Note: the PDK is modified. The flow below ran on IHP SG13G2 with a modified .lib file, in which the cells' delays, pin capacitances and power were randomly rescaled. The results are therefore not those of the original IHP SG13G2. The other PDK files (.lef, .gds, wire RC) are unchanged.

$ cat config.mk
export PLATFORM = ihp-sg13g2
export DESIGN_NAME = io_supply_seq
export DESIGN_NICKNAME = d
export VERILOG_FILES = /design/src/rtl/io_supply_seq_pkg.sv /design/src/rtl/io_pg_sync_deb.sv /design/src/rtl/io_supply_seq.sv
export SDC_FILE = /design/constraint.sdc
export NUM_CORES = 1
export LEC_CHECK = 0
export ABC_AREA = 1
export BUFFER_PORTS_ARGS = -buffer_cell sg13g2_buf_4
export CORE_UTILIZATION = 45
export CTS_CLUSTER_DIAMETER = 50
export DETAILED_ROUTE_END_ITERATION = 10
export LIB_FILES = /design/modified/sg13g2_stdcell_typ_1p20V_25C.lib
export PLACE_DENSITY = 0.74
export SKIP_LAST_GASP = 1
export SLEW_MARGIN = 10
export SYNTH_ARGS = -nofsm -noshare
export SYNTH_HDL_FRONTEND = slang
export SYNTH_SLANG_ARGS = --single-unit
$ cat constraint.sdc
create_clock -name clk -period 1.35 [get_ports clk]
set_clock_uncertainty 0.1 [all_clocks]
set_input_delay 0.27 -clock clk [delete_from_list [all_inputs] [get_ports clk]]
set_output_delay 0.27 -clock clk [all_outputs]
set_load 0.05 [all_outputs]
$ cat src/rtl/io_supply_seq_pkg.sv
// Shared types and defaults for the IO supply sequencer.
// Latency: n/a (types, constants and a width helper only).
// Backpressure: n/a.
package io_supply_seq_pkg;

  typedef enum logic [3:0] {
    IDLE,
    EN,
    WAIT_PG,
    REL,
    UP,
    ISO,
    DIS,
    WAIT_OFF,
    FAULT
  } seq_state_e;

  localparam int DEB_CYC_DEF = 16;
  localparam int TO_CYC_DEF  = 1024;
  localparam int CNT_W_DEF   = 11;

  // Width of a domain index; never narrower than one bit.
  function automatic int idx_w(input int n);
    return (n <= 2) ? 1 : $clog2(n);
  endfunction

endpackage

$ cat src/rtl/io_pg_sync_deb.sv
// Power-good synchroniser (2 flops) followed by a stability debouncer.
// Latency: level change seen on edge 0 reaches pg_q on edge DEB_CYC+2.
// Backpressure: none; free-running qualifier of an async level.
module io_pg_sync_deb #(
  parameter int DEB_CYC = 16,
  parameter int CNT_W   = 11
) (
  input  logic clk,
  input  logic rst,
  input  logic pg_i,
  output logic pg_q
);

  localparam logic [CNT_W-1:0] CNT_LAST = CNT_W'(DEB_CYC - 1);

  logic [1:0]       sync_q, sync_d;
  logic             last_q, last_d;
  logic [CNT_W-1:0] cnt_q, cnt_d;
  logic             pg_d;

  // Shift the async level in; restart counting on any synced edge, adopt it once stable.
  always_comb begin
    sync_d = {sync_q[0], pg_i};
    last_d = sync_q[1];
    cnt_d  = cnt_q;
    pg_d   = pg_q;
    if (sync_q[1] != last_q) begin
      cnt_d = '0;
    end else if (cnt_q == CNT_LAST) begin
      pg_d = sync_q[1];
    end else begin
      cnt_d = cnt_q + 1'b1;
    end
  end

  // State registers; reset reports power not good.
  always_ff @(posedge clk or posedge rst) begin
    if (rst) begin
      sync_q <= '0;
      last_q <= 1'b0;
      cnt_q  <= '0;
      pg_q   <= 1'b0;
    end else begin
      sync_q <= sync_d;
      last_q <= last_d;
      cnt_q  <= cnt_d;
      pg_q   <= pg_d;
    end
  end

endmodule

$ cat src/rtl/io_supply_seq.sv
// Ordered power-up / reverse power-down of N IO supply domains with pad isolation and fault lockout.
// Latency: pgood_i[k] rising, seen on edge 0, releases iso_o[k] on edge DEB_CYC+4.
// Backpressure: none; start_i/stop_i are level-sampled, busy_o/done_o report progress.
module io_supply_seq
  import io_supply_seq_pkg::*;
#(
  parameter int N_DOM   = 4,
  parameter int DEB_CYC = DEB_CYC_DEF,
  parameter int TO_CYC  = TO_CYC_DEF,
  parameter int CNT_W   = CNT_W_DEF
) (
  input  logic                     clk,
  input  logic                     rst,
  input  logic                     start_i,
  input  logic                     stop_i,
  input  logic [N_DOM-1:0]         pgood_i,
  output logic [N_DOM-1:0]         sup_en_o,
  output logic [N_DOM-1:0]         iso_o,
  output logic                     busy_o,
  output logic                     done_o,
  output logic                     err_o,
  output logic [idx_w(N_DOM)-1:0]  err_dom_o
);

  localparam int               IW      = idx_w(N_DOM);
  localparam logic [IW-1:0]    K_LAST  = IW'(N_DOM - 1);
  localparam logic [CNT_W-1:0] TO_LAST = CNT_W'(TO_CYC - 1);

  seq_state_e       state_q, state_d;
  logic [IW-1:0]    k_q, k_d;
  logic [CNT_W-1:0] ctr_q, ctr_d;
  logic [N_DOM-1:0] sup_en_q, sup_en_d;
  logic [N_DOM-1:0] iso_q, iso_d;
  logic             busy_q, busy_d;
  logic             done_q, done_d;
  logic             err_q, err_d;
  logic [IW-1:0]    err_dom_q, err_dom_d;

  logic [N_DOM-1:0] pg_qual;
  logic [IW-1:0]    low_idx;
  logic             enter_fault;

  for (genvar g = 0; g < N_DOM; g++) begin : g_pg
    io_pg_sync_deb #(
      .DEB_CYC (DEB_CYC),
      .CNT_W   (CNT_W)
    ) u_deb (
      .clk  (clk),
      .rst  (rst),
      .pg_i (pgood_i[g]),
      .pg_q (pg_qual[g])
    );
  end

  // Lowest-numbered running domain that has lost power-good (blamed on a fault).
  always_comb begin
    low_idx = '0;
    for (int i = N_DOM - 1; i >= 0; i--) begin
      if (!pg_qual[i]) low_idx = IW'(i);
    end
  end

  // Sequencer next state; a fault entry overrides every output in the same cycle.
  always_comb begin
    state_d     = state_q;
    k_d         = k_q;
    ctr_d       = ctr_q;
    sup_en_d    = sup_en_q;
    iso_d       = iso_q;
    busy_d      = busy_q;
    done_d      = done_q;
    err_d       = err_q;
    err_dom_d   = err_dom_q;
    enter_fault = 1'b0;
    case (state_q)
      IDLE: begin
        if (start_i && !stop_i) begin
          state_d = EN;
          k_d     = '0;
          busy_d  = 1'b1;
          err_d   = 1'b0;
        end
      end
      EN: begin
        if (stop_i) begin
          state_d = ISO;
        end else begin
          sup_en_d[k_q] = 1'b1;
          ctr_d         = '0;
          state_d       = WAIT_PG;
        end
      end
      WAIT_PG: begin
        if (stop_i) begin
          state_d = ISO;
        end else if (pg_qual[k_q]) begin
          state_d = REL;
        end else if (ctr_q == TO_LAST) begin
          state_d     = FAULT;
          err_dom_d   = k_q;
          enter_fault = 1'b1;
        end else begin
          ctr_d = ctr_q + 1'b1;
        end
      end
      REL: begin
        if (stop_i) begin
          state_d = ISO;
        end else begin
          iso_d[k_q] = 1'b0;
          if (k_q == K_LAST) begin
            state_d = UP;
            done_d  = 1'b1;
            busy_d  = 1'b0;
          end else begin
            k_d     = k_q + 1'b1;
            state_d = EN;
          end
        end
      end
      UP: begin
        if (pg_qual != '1) begin
          state_d     = FAULT;
          err_dom_d   = low_idx;
          enter_fault = 1'b1;
        end else if (stop_i) begin
          state_d = ISO;
          k_d     = K_LAST;
        end
      end
      ISO: begin
        iso_d[k_q] = 1'b1;
        done_d     = 1'b0;
        busy_d     = 1'b1;
        state_d    = DIS;
      end
      DIS: begin
        sup_en_d[k_q] = 1'b0;
        ctr_d         = '0;
        state_d       = WAIT_OFF;
      end
      WAIT_OFF: begin
        if (!pg_qual[k_q] || (ctr_q == TO_LAST)) begin
          // A supply that never reports off is flagged, but shutdown carries on.
          if (pg_qual[k_q]) begin
            err_d     = 1'b1;
            err_dom_d = k_q;
          end
          if (k_q == '0) begin
            state_d = IDLE;
            busy_d  = 1'b0;
          end else begin
            k_d     = k_q - 1'b1;
            state_d = ISO;
          end
        end else begin
          ctr_d = ctr_q + 1'b1;
        end
      end
      FAULT: begin
        if (stop_i) begin
          state_d = IDLE;
          err_d   = 1'b0;
        end
      end
      default: state_d = IDLE;
    endcase
    if (enter_fault) begin
      iso_d    = '1;
      sup_en_d = '0;
      err_d    = 1'b1;
      done_d   = 1'b0;
      busy_d   = 1'b0;
    end
  end

  // State and output registers; reset isolates every pad and drops every supply at once.
  always_ff @(posedge clk or posedge rst) begin
    if (rst) begin
      state_q   <= IDLE;
      k_q       <= '0;
      ctr_q     <= '0;
      sup_en_q  <= '0;
      iso_q     <= '1;
      busy_q    <= 1'b0;
      done_q    <= 1'b0;
      err_q     <= 1'b0;
      err_dom_q <= '0;
    end else begin
      state_q   <= state_d;
      k_q       <= k_d;
      ctr_q     <= ctr_d;
      sup_en_q  <= sup_en_d;
      iso_q     <= iso_d;
      busy_q    <= busy_d;
      done_q    <= done_d;
      err_q     <= err_d;
      err_dom_q <= err_dom_d;
    end
  end

  assign sup_en_o  = sup_en_q;
  assign iso_o     = iso_q;
  assign busy_o    = busy_q;
  assign done_o    = done_q;
  assign err_o     = err_q;
  assign err_dom_o = err_dom_q;

  // A pad may only be out of isolation while its supply is enabled.
  a_iso_needs_supply : assert property (@(posedge clk) disable iff (rst)
    ((~iso_q & ~sup_en_q) == '0));

endmodule

$ cat ihp-sg13g2_excerpts/config.mk
# From ihp-sg13g2/config.mk (excerpt)
# The design's config.mk overrides what is set with ?=.
export DONT_USE_CELLS += \
sg13g2_lgcp_1 \
sg13g2_sighold \
sg13g2_slgcp_1 \
sg13g2_dfrbp_2
export MIN_ROUTING_LAYER    ?= Metal2
export MAX_ROUTING_LAYER    ?= Metal5
$ cat ihp-sg13g2_excerpts/tech.lef
# From ihp-sg13g2/lef/sg13g2_tech.lef (excerpt)
LAYER Metal2
  TYPE ROUTING ;
  DIRECTION VERTICAL ;
  PITCH 0.48 ;
  WIDTH 0.20 ;
END Metal2
LAYER Metal3
  TYPE ROUTING ;
  DIRECTION HORIZONTAL ;
  PITCH 0.42 ;
  WIDTH 0.20 ;
END Metal3
LAYER Metal4
  TYPE ROUTING ;
  DIRECTION VERTICAL ;
  PITCH 0.48 ;
  WIDTH 0.20 ;
END Metal4
LAYER Metal5
  TYPE ROUTING ;
  DIRECTION HORIZONTAL ;
  PITCH 0.42 ;
  WIDTH 0.20 ;
END Metal5
# From ihp-sg13g2/lef/sg13g2_stdcell.lef (excerpt)
SITE CoreSite
  CLASS CORE ;
  SIZE 0.48 BY 3.78 ;
END CoreSite
$ cat ihp-sg13g2_excerpts/setRC.tcl
# From ihp-sg13g2/setRC.tcl (excerpt)
# Resistance in kohm and capacitance in pF, per um of wire. Final timing uses extracted values instead.
set_layer_rc -layer Metal2 -resistance 2.53519E-03 -capacitance 1.69121E-04
set_layer_rc -layer Metal3 -resistance 1.54329E-03 -capacitance 1.82832E-04
set_layer_rc -layer Metal4 -resistance 6.31424E-04 -capacitance 1.66454E-04
set_layer_rc -layer Metal5 -resistance 6.84051E-04 -capacitance 8.57431E-05
set_wire_rc -signal -resistance 2.07259E-03 -capacitance 1.73072E-04
set_wire_rc -clock -resistance 2.48603E-03 -capacitance 1.44812E-04
$ cat ihp-sg13g2_excerpts/modified/cells.lib
/* modified .lib: these are not the original PDK's values */
/* An excerpt, not the whole library; the values are the modified ones that the flow read. It holds,
   for a selection of cell families, the type with the most total area after synthesis of the first
   run. It also covers part of the worst setup path after synthesis of the first run. Some of that
   path's arcs have their delay table, with only the index points near the path's slews and loads.
   Where several tables fit an arc's edges, the slowest sets its delay; tables that set no delay on
   this path are left out. The other tables are samples, cut to their first index points. Other
   cells, attributes and tables are omitted. */
/* /design/modified/sg13g2_stdcell_typ_1p20V_25C.lib (modified) */
library (sg13g2_stdcell_typ_1p20V_25C) {
  delay_model : table_lookup;
  capacitive_load_unit (1,pf);
  leakage_power_unit : "1pW";
  time_unit : "1ns";
  voltage_unit : "1V";
  nom_voltage : 1.2;
  power_lut_template (POWER_7x7ds1) {
    variable_1 : input_transition_time;
    variable_2 : total_output_net_capacitance;
  }
  lu_table_template (TIMING_DELAY_7x7ds1) {
    variable_1 : input_net_transition;
    variable_2 : total_output_net_capacitance;
  }
  power_lut_template (passive_POWER_7x1ds1) {
    variable_1 : input_transition_time;
  }
  cell (sg13g2_a21oi_1) {
    area : 9.072;
    cell_leakage_power : 60.6728;
    pin (Y) {
      direction : "output";
      function : "!((A1*A2)+B1)";
    }
    pin (A1) {
      direction : "input";
      capacitance : 0.00280295;
    }
    pin (A2) {
      direction : "input";
      capacitance : 0.00283603;
    }
    pin (B1) {
      direction : "input";
      capacitance : 0.00267681;
    }
  }
  cell (sg13g2_a21oi_2) {
    area : 14.5152;
    pin (Y) {
      direction : "output";
      function : "!((A1*A2)+B1)";
      timing () {
        related_pin : "B1";
        timing_sense : negative_unate;
        timing_type : combinational;
        when : "(A1 * !A2)";
        cell_rise (TIMING_DELAY_7x7ds1) {
          index_1 ("0.0186, 0.0966");
          index_2 ("0.001, 0.0468");
          values ( \
            "0.0309534, 0.136442", \
            "0.0508618, 0.163574" \
          );
        }
      }
    }
    pin (A1) {
      direction : "input";
      capacitance : 0.00540613;
    }
    pin (A2) {
      direction : "input";
      capacitance : 0.00565466;
    }
    pin (B1) {
      direction : "input";
      capacitance : 0.0052453;
    }
  }
  cell (sg13g2_and3_1) {
    area : 12.7008;
    cell_leakage_power : 111.463;
    pin (X) {
      direction : "output";
      function : "(A*B*C)";
      timing () {
        related_pin : "A";
        timing_sense : positive_unate;
        timing_type : combinational;
        cell_rise (TIMING_DELAY_7x7ds1) {
          index_1 ("0.0186, 0.0966, 0.174");
          index_2 ("0.001, 0.0234, 0.039");
          values ( \
            "0.0818094, 0.150612, 0.190619", \
            "0.110747, 0.180014, 0.220283", \
            "0.131813, 0.202477, 0.242765" \
          );
        }
      }
    }
    pin (A) {
      direction : "input";
      capacitance : 0.00301751;
    }
    pin (B) {
      direction : "input";
      capacitance : 0.00299215;
    }
    pin (C) {
      direction : "input";
      capacitance : 0.00300175;
    }
  }
  cell (sg13g2_buf_16) {
    area : 45.36;
    cell_leakage_power : 872.796;
    pin (X) {
      direction : "output";
      function : "A";
    }
    pin (A) {
      direction : "input";
      capacitance : 0.0163679;
    }
  }
  cell (sg13g2_buf_4) {
    area : 14.5152;
    pin (X) {
      direction : "output";
      function : "A";
      timing () {
        related_pin : "A";
        timing_sense : positive_unate;
        timing_type : combinational;
        cell_fall (TIMING_DELAY_7x7ds1) {
          index_1 ("0.0186, 0.0966");
          index_2 ("0.001, 0.0936, 0.156");
          values ( \
            "0.0487068, 0.0987839, 0.126406", \
            "0.0778792, 0.128743, 0.156488" \
          );
        }
      }
    }
    pin (A) {
      direction : "input";
      capacitance : 0.00355406;
    }
  }
  cell (sg13g2_dfrbpq_1) {
    area : 48.9888;
    cell_leakage_power : 525.831;
    pin (Q) {
      direction : "output";
      function : "IQ";
      timing () {
        related_pin : "CLK";
        timing_sense : non_unate;
        timing_type : rising_edge;
        cell_rise (TIMING_DELAY_7x7ds1) {
          index_1 ("0.0186, 0.0966, 0.174");
          index_2 ("0.001, 0.0234, 0.039");
          values ( \
            "0.0765929, 0.108562, 0.129787", \
            "0.0950027, 0.127254, 0.148536", \
            "0.10758, 0.139772, 0.161049" \
          );
        }
      }
    }
    pin (CLK) {
      direction : "input";
      capacitance : 0.00276968;
      internal_power () {
        rise_power (passive_POWER_7x1ds1) {
          index_1 ("0.0186, 0.0966, 0.174");
          values ( \
            "0.00729089, 0.00703593, 0.00705335" \
          );
        }
      }
    }
    pin (D) {
      direction : "input";
      capacitance : 0.00141962;
    }
    pin (RESET_B) {
      direction : "input";
      capacitance : 0.00508666;
    }
    ff (IQ,IQN) {
      clear : "RESET_B'";
      clocked_on : "CLK";
      next_state : "D";
    }
  }
  cell (sg13g2_inv_1) {
    area : 5.4432;
    cell_leakage_power : 47.2524;
    pin (Y) {
      direction : "output";
      function : "!(A)";
    }
    pin (A) {
      direction : "input";
      capacitance : 0.00329757;
    }
  }
  cell (sg13g2_inv_2) {
    area : 7.2576;
    pin (Y) {
      direction : "output";
      function : "!(A)";
      timing () {
        related_pin : "A";
        timing_sense : negative_unate;
        timing_type : combinational;
        cell_fall (TIMING_DELAY_7x7ds1) {
          index_1 ("0.0186, 0.0966");
          index_2 ("0.001, 0.0468");
          values ( \
            "0.0105547, 0.0437168", \
            "0.020873, 0.0715219" \
          );
        }
      }
    }
    pin (A) {
      direction : "input";
      capacitance : 0.00652611;
    }
  }
  cell (sg13g2_mux2_1) {
    area : 18.144;
    cell_leakage_power : 118.243;
    pin (X) {
      direction : "output";
      function : "(!S*A0)+(S*A1)";
      timing () {
        related_pin : "A0";
        timing_sense : positive_unate;
        timing_type : combinational;
        cell_rise (TIMING_DELAY_7x7ds1) {
          index_1 ("0.0186, 0.0966");
          index_2 ("0.001, 0.0234");
          values ( \
            "0.0466575, 0.0883638", \
            "0.0676308, 0.109534" \
          );
        }
      }
    }
    pin (A0) {
      direction : "input";
      capacitance : 0.00264152;
    }
    pin (A1) {
      direction : "input";
      capacitance : 0.00274038;
    }
    pin (S) {
      direction : "input";
      capacitance : 0.00479779;
    }
  }
  cell (sg13g2_nand2_1) {
    area : 7.2576;
    cell_leakage_power : 46.31;
    pin (Y) {
      direction : "output";
      function : "!(A*B)";
      internal_power () {
        related_pin : "B";
        rise_power (POWER_7x7ds1) {
          index_1 ("0.0186, 0.0966, 0.174");
          index_2 ("0.001, 0.0234");
          values ( \
            "0.00182224, 0.00196007", \
            "0.00167973, 0.0018329", \
            "0.00178841, 0.00177529" \
          );
        }
      }
    }
    pin (A) {
      direction : "input";
      capacitance : 0.00328996;
    }
    pin (B) {
      direction : "input";
      capacitance : 0.00339506;
    }
  }
  cell (sg13g2_nand3_1) {
    area : 9.072;
    pin (Y) {
      direction : "output";
      function : "!(A*B*C)";
      timing () {
        related_pin : "A";
        timing_sense : negative_unate;
        timing_type : combinational;
        cell_fall (TIMING_DELAY_7x7ds1) {
          index_1 ("0.0186, 0.0966");
          index_2 ("0.001, 0.0234, 0.039");
          values ( \
            "0.0224041, 0.0919239, 0.139386", \
            "0.0354045, 0.110711, 0.158444" \
          );
        }
      }
    }
    pin (A) {
      direction : "input";
      capacitance : 0.00328294;
    }
    pin (B) {
      direction : "input";
      capacitance : 0.00343082;
    }
    pin (C) {
      direction : "input";
      capacitance : 0.00339625;
    }
  }
  cell (sg13g2_nor2_1) {
    area : 7.2576;
    cell_leakage_power : 62.1926;
    pin (Y) {
      direction : "output";
      function : "!(A+B)";
      internal_power () {
        related_pin : "B";
        rise_power (POWER_7x7ds1) {
          index_1 ("0.0186, 0.0966");
          index_2 ("0.001, 0.0234, 0.039");
          values ( \
            "0.00124528, 0.00147819, 0.00147959", \
            "0.00119877, 0.00133699, 0.00135679" \
          );
        }
      }
    }
    pin (A) {
      direction : "input";
      capacitance : 0.00331434;
    }
    pin (B) {
      direction : "input";
      capacitance : 0.00318178;
    }
  }
  cell (sg13g2_nor2b_2) {
    area : 12.7008;
    pin (Y) {
      direction : "output";
      function : "!(A+!B_N)";
      timing () {
        related_pin : "B_N";
        timing_sense : positive_unate;
        timing_type : combinational;
        cell_rise (TIMING_DELAY_7x7ds1) {
          index_1 ("0.0186, 0.0966, 0.174");
          index_2 ("0.001, 0.0468");
          values ( \
            "0.0416354, 0.11341", \
            "0.0617895, 0.133627", \
            "0.0751699, 0.147428" \
          );
        }
      }
    }
    pin (A) {
      direction : "input";
      capacitance : 0.0061821;
    }
    pin (B_N) {
      direction : "input";
      capacitance : 0.00292171;
    }
  }
  cell (sg13g2_o21ai_1) {
    area : 9.072;
    cell_leakage_power : 79.7832;
    pin (Y) {
      direction : "output";
      function : "!((A1+A2)*B1)";
      timing () {
        related_pin : "A1";
        timing_sense : negative_unate;
        timing_type : combinational;
        cell_rise (TIMING_DELAY_7x7ds1) {
          index_1 ("0.0186, 0.0966, 0.174");
          index_2 ("0.001, 0.0234");
          values ( \
            "0.0528048, 0.176665", \
            "0.0753252, 0.202265", \
            "0.0899684, 0.224174" \
          );
        }
      }
    }
    pin (A1) {
      direction : "input";
      capacitance : 0.00293325;
    }
    pin (A2) {
      direction : "input";
      capacitance : 0.00290632;
    }
    pin (B1) {
      direction : "input";
      capacitance : 0.00279238;
    }
  }
  cell (sg13g2_xnor2_1) {
    area : 14.5152;
    cell_leakage_power : 99.3312;
    pin (Y) {
      direction : "output";
      function : "!(A^B)";
      timing () {
        related_pin : "A";
        timing_sense : non_unate;
        timing_type : combinational;
        cell_rise (TIMING_DELAY_7x7ds1) {
          index_1 ("0.0186, 0.0966");
          index_2 ("0.001, 0.0234, 0.039");
          values ( \
            "0.0315497, 0.108121, 0.160281", \
            "0.0475239, 0.126778, 0.17915" \
          );
        }
      }
    }
    pin (A) {
      direction : "input";
      capacitance : 0.00477852;
    }
    pin (B) {
      direction : "input";
      capacitance : 0.00432506;
    }
  }
}
The following results are with the modified .lib, not the original.
; After elaboration in Yosys (flattened, before gate mapping)
; Index checks and enable logic that the tools add are counted.
[classes]
muxes = 78
magnitude_cmp = 2
reduce_logical = 27
bitwise_logic = 9
n_eq_ne = 49
n_addsub = 7
[ops]
columns = cell, count
row1 = 11-bit 2-to-1 mux, 13
row2 = 11-bit by 1-bit adder with 11-bit output (second input constant), 5
row3 = 4-bit 2-to-1 mux, 12
row4 = 11-bit by 4-bit == test with 1-bit output (second input constant), 4
row5 = 11-bit one-hot mux with 4 select lines, 1
row6 = 4-bit one-hot mux with 9 select lines, 1
row7 = 2-bit 2-to-1 mux, 17
row8 = 2-bit != test (second input constant), 16
row9 = 3-bit != test (second input constant), 9
row10 = 1-bit 2-to-1 mux, 20
row11 = 4-bit by 3-bit == test with 1-bit output (second input constant), 4
row12 = 4-bit one-hot mux with 2 select lines, 2
row13 = 3-bit 2-to-1 mux, 4
row14 = 2-bit AND reduction, 6
row15 = 6-bit AND reduction, 2
row16 = 4-bit nonzero test, 3
row17 = 11-bit by 10-bit == test with 1-bit output (second input constant), 1
row18 = 5-bit AND reduction, 2
row19 = 3-bit nonzero test, 3
row20 = 4-bit bitwise AND, 2
row21 = 4-bit by 2-bit == test with 1-bit output (second input constant), 2
row22 = 2-bit by 1-bit != test with 1-bit output (second input constant), 4
row23 = 4-bit != test (second input constant), 2
row24 = 4-bit OR, 2
row25 = other kinds (26), 35
[word_totals]
input_bits = 8
ff_bits = 90
output_inout_bits = 13
elab_cells = 197

; Depth between registers and ports, before layout
; Gate-level depths: netlist of the first run.
[logic_depth]
ltp_word = 9
ltp_mapped = 14
mapped_depth_nobuf = 13

; By module
; Synthesis of the first run repeated with hierarchy kept, for this count alone.
[hier_totals]
hier_cells = 567
area_unflattened_um2 = 8496.8
[modules_own_cells]
columns = module, seq_area_each_um2, n_inst, area_each_um2, cells_per_inst
row1 = io_pg_sync_deb, 734.8, 4, 1199.3, 63
row2 = io_supply_seq, 1469.7, 1, 3699.6, 315

; Worst setup path after synthesis of the first run
; Ideal clock, no wire load.
[synth_timing]
path_type = input port to flip-flop
from = input port stop_i
to = register ctr_q[0]
n_path_buf = 2
path_stages = 9
arrival_time_ns = 0.687
slack_ns = 0.507
path_cell_list = buf_1 > nand3b_1 > nor2b_2 > inv_2 > a21oi_2 > nand3_1 > buf_4 > nand2_2 > nand2_2
[synth_between]
elab_chain_cells = 2
[synth_lines]
columns = element, line
row1 = start: declaration, io_supply_seq.sv:15  ; input logic stop_i,
row2 = 2-bit != test (no line), -
row3 = 6-bit AND reduction (no line) *, -
row4 = end signal: assignment, io_supply_seq.sv:192  ; ctr_q <= ctr_d;
row5 = end: declaration, io_supply_seq.sv:31  ; logic [CNT_W-1:0] ctr_q, ctr_d;
; Mark *: on every way between the ends. The rest lies on a longest branch, timed or not.
; A chain may end at the register's enable or synchronous reset.

; Worst setup path after layout of the first run
[layout_timing]
from = register k_q[0]
to = register ctr_q[5]
[layout_between]
elab_chain_cells = 6
[layout_lines]
columns = element, line
row1 = start: declaration, io_supply_seq.sv:30  ; logic [IW-1:0] k_q, k_d;
row2 = start signal: assignment, io_supply_seq.sv:191  ; k_q <= k_d;
row3 = 1-bit binary-select mux with 2-bit select *, "io_supply_seq.sv:96, io_supply_seq.sv:143"
row4 = 1-bit 2-to-1 mux (not written as such) *, "io_supply_seq.sv:96, io_supply_seq.sv:143"
row5 = 1-bit logical NOT, io_supply_seq.sv:143  ; if (!pg_qual[k_q] || (ctr_q == TO_LAST)) begin
row6 = 1-bit logical OR, io_supply_seq.sv:143
row7 = 2-bit != test (no line), -
row8 = 6-bit AND reduction (no line) *, -
; Mark *: on every way between the ends. The rest lies on a longest branch, timed or not. The select of a mux whose other input is x is not followed.

; Cells and area after synthesis of the first run, for the excerpt's cell types
[synth_cell_usage]
columns = cell_type, count, area_um2
row1 = dfrbpq_1, 90, 4409.0
row2 = nand2_1, 108, 783.8
row3 = nor2_1, 65, 471.7
row4 = inv_1, 65, 353.8
row5 = xnor2_1, 19, 275.8
row6 = nand3_1, 28, 254.0
row7 = o21ai_1, 20, 181.4
row8 = a21oi_1, 17, 154.2
row9 = mux2_1, 4, 72.6
row10 = buf_16, 1, 45.4
row11 = nor2b_2, 3, 38.1
row12 = buf_4, 2, 29.0
row13 = inv_2, 4, 29.0
row14 = a21oi_2, 1, 14.5
row15 = and3_1, 1, 12.7
row16 = other types (16), 119, 1241.0
row17 = total, 547, 8366.2

; Cell delays on the worst setup path before layout of the first run
; Ideal clock, no wire load.
[synth_path_start]
path_type = input port to flip-flop
port_arrival_ns = 0.2700
[synth_arcs]
columns = cell_type, pins, edges, input_slew_ns, load_pF, cell_delay_ns
row1 = buf_1, A -> X, fall -> fall, 0.0000, 0.0198, 0.0709
row2 = nand3b_1, B -> Y, fall -> rise, 0.0539, 0.0066, 0.0303
row3 = nor2b_2, B_N -> Y, rise -> rise, 0.0259, 0.0102, 0.0579
row4 = inv_2, A -> Y, rise -> fall, 0.0321, 0.0051, 0.0156
row5 = a21oi_2, B1 -> Y, fall -> rise, 0.0101, 0.0067, 0.0417
row6 = nand3_1, A -> Y, rise -> fall, 0.0410, 0.0129, 0.0640
row7 = buf_4, A -> X, fall -> fall, 0.0665, 0.0627, 0.1003
row8 = nand2_2, A -> Y, fall -> rise, 0.0484, 0.0068, 0.0189
row9 = nand2_2, B -> Y, rise -> fall, 0.0154, 0.0014, 0.0171
[synth_capture]
arrival_time_ns = 0.6867
required_ns = 1.1942
slack_ns = 0.5075

The following results are with the modified .lib, not the original.
==> results of run 1 <==
## worst max path at each step
stage | from | to | slack [ns] | cells past startpoint
after global routing | k_q[0]$_DFFE_PP0P_ | ctr_q[1]$_DFFE_PP0P_ | 0.33 | 14
after global placement | stop_i | ctr_q[6]$_DFFE_PP0P_ | 0.37 | 9
after detailed placement | stop_i | ctr_q[5]$_DFFE_PP0P_ | 0.34 | 9
final | k_q[0]$_DFFE_PP0P_ | ctr_q[5]$_DFFE_PP0P_ | 0.40 | 12
after floorplan | rst | busy_o$_DFFE_PP0P_ | 0.01 | 1
after CTS | ctr_q[0]$_DFFE_PP0P_ | ctr_q[1]$_DFFE_PP0P_ | 0.41 | 9
## metal layers
layer | GRT usage (%) | vias to the layer above | share of wire (%)
Metal4 | 0 | 0 | 2.2
Metal2 | 16.40 | 1577 | 57
Metal5 | 0 | - | 0
Metal1 | - | 1931 | -
Metal3 | 8.569 | 54 | 41
## worst register-to-register path, stage by stage (launching register included)
cell and delay (ns):
dfrbpq_1 0.14, nor2_2 0.05, nand2_1 0.02, nand2_1 0.03, nor2_2 0.05, nor2b_1 0.03, nor2b_2 0.04, inv_2 0.02
a21oi_2 0.04, nand3_1 0.12, buf_1 0.19, nand2_2 0.04, nand2_2 0.02
## cell families (layout without fill, tap and decap cells)
family	Yosys count	in the layout	share of synthesized area, %
xor+xnor	23	23	3.990
buf+inv	82	144	6.636
compound gates	44	44	5.074
simple gates	304	304	30.73
mux	4	4	0.8675
flops	90	90	52.70
## stage by stage
stage / utilization, % / setup slack [ns] / hold slack [ns] / power [uW]
global placement: 48.22 / 0.3719 / -0.01112 / 4526
finish: 51.31 / 0.4033 / 0.008428 / 5946
floorplan: - / 0.01168 / -0.01129 / 4158
global route: 51.31 / 0.3280 / 0.01283 / 6305
detailed placement: 48.22 / 0.3359 / -0.01101 / 4581
CTS: 51.31 / 0.4082 / 0.009358 / 5997
## layout by cell type, fill, tap and decap left out, types with 7 or more instances in the layout
cell,count
a21oi_1,17
buf_1,21
buf_4,21
buf_8,16
dfrbpq_1,90
dlygate4sd3_1,8
inv_1,71
nand2_1,108
nand2_2,24
nand2b_1,7
nand3_1,28
nand4_1,12
nor2_1,65
nor2b_1,17
nor3_1,23
o21ai_1,20
xnor2_1,19
## report_power, final
group          internal, uW  switching (uW)
Clock                   710             656
Combinational           514            1220
Sequential             2680             174
Total                  3900            2050
## final cells by class
cell class	instances	share of cell area, %
multi-input cells	375	36.89
clock inverters	6	0.3542
clock buffers	17	4.250
repair buffers	51	6.415
flip-flops and latches	90	47.82
inverters	70	4.270
## state kept, by name (all words and copies together) (netlist names), 2 cells and up
register / count
g_pg.u_deb.cnt_q: 44
ctr_q: 11
g_pg.u_deb.sync_q: 8
g_pg.u_deb.last_q: 4
g_pg.u_deb.pg_q: 4
iso_o: 4
state_q: 4
sup_en_o: 4
err_dom_o: 2
k_q: 2
## timing repair
action | in CTS | in global routing
endpoints found under the hold margin | 8 | 0
hold buffers | 8 | 0
endpoints found under the setup margin | 0 | 0
==> flow_summary.ini, run 1 <==
[route]
metal3_length_um = 4940
routed_wl_um = 12180
dr_wl_metal4_um = 268
drt_pass1_iterations = 4
ant_nets = 0
drt_iter0_drc = 205
via_per_inst = 5.849
wl_metal2_um = 6970
via_count = 3562
detail_route.drc_violations = 0
wl_per_cell_um = 20.00

[sta]
max_freq_mhz = 1056
rsz0062_at_grt = no
drv_slew = 0
min_period_ns = 0.9467
setup_violations = 0
finalSetupTns_ns = 0
drv_fanout = 1
fin_crit_sh_pct = 70.13
slew_headroom_pct = 91.32
worst_pin_slew_ns = 0.2178
hold_viol_final = 0

[synth]
synth_common_cells = 108 x nand2_1, 90 x dfrbpq_1, 65 x inv_1, 65 x nor2_1, 28 x nand3_1
ys_ff_latch = 90
syn-num-nets = 555
avgSynthCellArea_um2 = 15.29
synth.most_common_cell = nand2_1
ys_types = 31
yosys_warnings = 1
yosys-top-cells-area = dfrbpq_1 53%, nand2_1 9.4%, nor2_1 5.6%
yosys_most_used_dff = dfrbpq_1
yosysTopAreaCell = dfrbpq_1
syn_inst = 547
netlist.area_leader.share_pct = 52.70
syn_area_um2 = 8366
ys_seq_area_share_pct = 52.70

[setup_path]
crit_fanout = 8
crit_buf_inv = 2
start_kind = flop
rr_startpoint = k_q[0]$_DFFE_PP0P_
worst-r2r-setup-slack_ns = 0.40
slowest_stage = buf_1
timing_worst_setup_path_type = reg2reg
end_kind = flop
cp_top_family = simple AND/OR/NAND/NOR gates
required_ns = 1.44
critPathMaxStageDelay_ns = 0.19
r2r_cells = 12
timing.rr.end = ctr_q[5]$_DFFE_PP0P_
critPathArrivalTime_ns = 1.04
worstPathCellList = nor2_2, nand2_1, nand2_1, nor2_2, nor2b_1, nor2b_2, inv_2, a21oi_2, nand3_1, buf_1, nand2_2, nand2_2

[worst_hold_path]
whs_endpoint = g_pg[0].u_deb.last_q$_DFF_PP0_
hold_class = reg2reg
worstHoldStart = g_pg[0].u_deb.sync_q[1]$_DFF_PP0_
whs_path_depth = 0

[global_route]
overflow = 0
antenna_found_initial = 0
grt_pass1_vias = 3578
grt_pass1_wl_um = 20600
grt_max_degree = 17
grt_util_all_layers_pct = 6.028

[run_status]
status = complete, but fails checks
violations = fanout limit

[final_layout]
syn2layout_area_growth_pct = 10.21
final_cells = 609
register_area_um2 = 4409
n_antenna_cell = 0
final_area_um2 = 9221
drive_above_1_share_pct = 13.30
nNetsFinal = 613
multiInputGateArea_um2 = 3402
fillCellCount = 1010

[flow_run]
cap_violations = 0

[clock_tree]
cts_root_buf = buf_4
clock_latency_ns = 0.25
cts-htree-levels = 4
cts_setup_buffers = 0
clk_pin_slew_ns = 0.03
clock-sinks = 90
cts_buffers = 17
clk_path_buf_depth = 2
cts_resized = 0
cts_tree = built

[floorplan]
pin_count = 21
core-area_um2 = 17970
start_util_pct = 46.55
taps = 0
die-area_um2 = 29360
dieWidth_um = 171.4
rows = 35
fp.dieH_um = 171.4

[placed_design]
placed_area_um2 = 8666
dp_hpwl_um = 9298
port_buffers = 20
place_congestion = 0.4477
place_inst = 578

[pwr]
peakVddDrop_uv = 11680
leakagePower_uw = 0.3447
p_per_area_nw_per_um2 = 644.8
(Power assumes the default switching activity.)
==> inputs of run 2 (changes only) <==
Clock period 1.35 ns to 0.8 ns, I/O delays scaled along.
The following results are with the modified .lib, not the original.
==> run 2 against run 1 <==
  * The run still ends with fanout limit unresolved
  * Non-clock buffer count increased by 40
  * Via count increased by 3.0%
  * Final area rose by 5.7%
  * Flip-flop and latch count unchanged
  * Combinational power increased by 100%
  * Total power grew 78%
  * First-iteration DRC count down 15%
  * Sequential share of layout area fell by 2.5 points
  * Sequential power up 69%
  * Global-route usage about the same
  * Count of clock-buffer cells in the layout unchanged
  * Wire length up 5.2%
  * Critical endpoint is now k_q[0]$_DFFE_PP0P_
==> flow_summary.ini, run 2 (same netlist as run 1, synthesis figures left out) <==
[run_status]
status = complete, but fails checks
violations = fanout limit

[floorplan]
fp.dieH_um = 171.4
core-area_um2 = 17970
pin_count = 21
taps = 0
die-area_um2 = 29360
dieWidth_um = 171.4
rows = 35
start_util_pct = 46.55

[pwr]
leakagePower_uw = 0.3326
p_int_uw = 6930
p_switching_uw = 3636
sw_frac_of_total_pct = 34.41
pwr-share-clk_pct = 21.6
peakVddDrop_uv = 13910
p_per_area_nw_per_um2 = 1084
combPwrFrac_pct = 32.9
seqPwrFrac_pct = 45.5

[global_route]
grt_util_all_layers_pct = 6.018
grt_pass1_wl_um = 20640
overflow = 0
grt_max_degree = 17
antenna_found_initial = 0
grt_pass1_vias = 3652

[clock_tree]
clk_path_buf_depth = 2
clock_latency_ns = 0.25
cts-htree-levels = 4
cts_root_buf = buf_4
clk_pin_slew_ns = 0.03
clock-sinks = 90
cts_tree = built
cts_buffers = 17

[setup_path]
required_ns = 0.89
crit_fanout = 7
critPathArrivalTime_ns = 0.89
start_kind = flop
slowest_stage = dfrbpq_2
timing_worst_setup_path_type = reg2reg
critPathMaxStageDelay_ns = 0.11
r2r_cells = 11
crit_top_cell = buf_1
end_kind = flop
worstPathCellList = buf_1, buf_1, buf_1, buf_1, buf_1, buf_1, buf_1, buf_1, o21ai_1, nand2_1, nand2_1

[route]
ant_nets = 0
wl_per_cell_um = 19.75
via_per_inst = 5.652
drt_iter0_drc = 175
drt_pass1_iterations = 4
via_count = 3668
detail_route.drc_violations = 0
metal3_length_um = 5069
wl_metal2_um = 7460
routed_wl_um = 12820
dr_wl_metal4_um = 285

[sta]
setup_slack_ns = 0.00009309
drv_fanout = 1
slew_headroom_pct = 93.57
rsz0062_at_grt = yes
fin_crit_sh_pct = 99.99
hold_viol_final = 0
min_period_ns = 0.7999
drv_slew = 0
max_freq_mhz = 1250
setup_violations = 0
finalSetupTns_ns = 0
worst_pin_slew_ns = 0.1612

[placed_design]
placed_area_um2 = 8887
dp_slack_ns = -0.01150
place_inst = 598
port_buffers = 20
place_congestion = 0.4653
dp_hpwl_um = 9415

[final_layout]
fin_util_pct = 54.25
layout_commonest_cell = nand2_1
final_cells = 649
multiInputGateArea_um2 = 3485
top_register = g_pg.u_deb.cnt_q
drive_above_1_share_pct = 19.57
n_antenna_cell = 0
nNetsFinal = 653
final_cell_mix = 96 x nand2_1, 86 x dfrbpq_1, 66 x inv_1
register_area_um2 = 4416
fillCellCount = 995
final_area_um2 = 9749
syn2layout_area_growth_pct = 16.53
largestRegisters = g_pg.u_deb.cnt_q (44), ctr_q (11), g_pg.u_deb.sync_q (8)
largest_register_ffs = 44

[flow_run]
cap_violations = 0

[worst_hold_path]
whs_path_depth = 0
hold_class = reg2reg
## run 2: what timing repair did
| item | in CTS | in global routing |
|---|---|---|
| gates resized for setup | 1 | 35 |
| hold buffers | 9 | 1 |
| pin swaps | 0 | 10 |
| setup buffers | 0 | 18 |
| hold endpoints to repair | 11 | 2 |
| setup endpoints to repair | 8 | 26 |
## run 2: cell type report
cell class / count / area share (%)
clock inverter: 6 / 0.3350
multi-input combinational: 375 / 35.75
clock buffer: 17 / 4.020
sequential: 90 / 45.30
inverter: 70 / 4.169
timing repair buffer: 91 / 10.42
## run 2: worst max-delay path: cells and delay by family, from the launching register on
kind / cells / cell delay, ns
flops: 1 / 0.11
buf+inv: 8 / 0.40
compound gates: 1 / 0.08
simple gates: 2 / 0.05
## run 2: power by group through the flow
stage / combinational, uW / clock [uW] / sequential [uW]
2_1_floorplan: 1970 / 0 / 5040
3_3_place_gp: 3020 / 0 / 4800
3_5_place_dp: 3110 / 0 / 4830
4_1_cts: 3170 / 2350 / 4800
5_1_grt: 3830 / 2520 / 4850
6_report: 3480 / 2280 / 4810
## run 2: per-stage QoR
step | hold slack, ns | power (uW)
floorplan | -0.01129 | 7012
global placement | -0.01112 | 7820
detailed placement | -0.009926 | 7933
CTS | -0.02615 | 10310
global route | -0.003991 | 11200
finish | 0.004732 | 10570
## run 2: metal layers
layer / vias up / share of wire, % / GRT usage [%]
Metal5: - / 0 / 0
Metal4: 0 / 2.2 / 0
Metal3: 63 / 40 / 8.835
Metal2: 1598 / 58 / 16.01
Metal1: 2007 / - / -
## run 2: worst paths after layout
check | slack [ns] | from | end
max in group asynchronous | 0.12 | rst | k_q[0]$_DFFE_PP0P_
hold reg to reg | 0.005 | g_pg[1].u_deb.sync_q[1]$_DFF_PP0_ | g_pg[1].u_deb.last_q$_DFF_PP0_
hold / removal | 0.005 | g_pg[1].u_deb.sync_q[1]$_DFF_PP0_ | g_pg[1].u_deb.last_q$_DFF_PP0_
setup / recovery | 0.00009 | k_q[0]$_DFFE_PP0P_ | k_q[0]$_DFFE_PP0P_
min in group asynchronous | 0.25 | rst | g_pg[3].u_deb.sync_q[1]$_DFF_PP0_
setup reg to reg | 0.00009 | k_q[0]$_DFFE_PP0P_ | k_q[0]$_DFFE_PP0P_
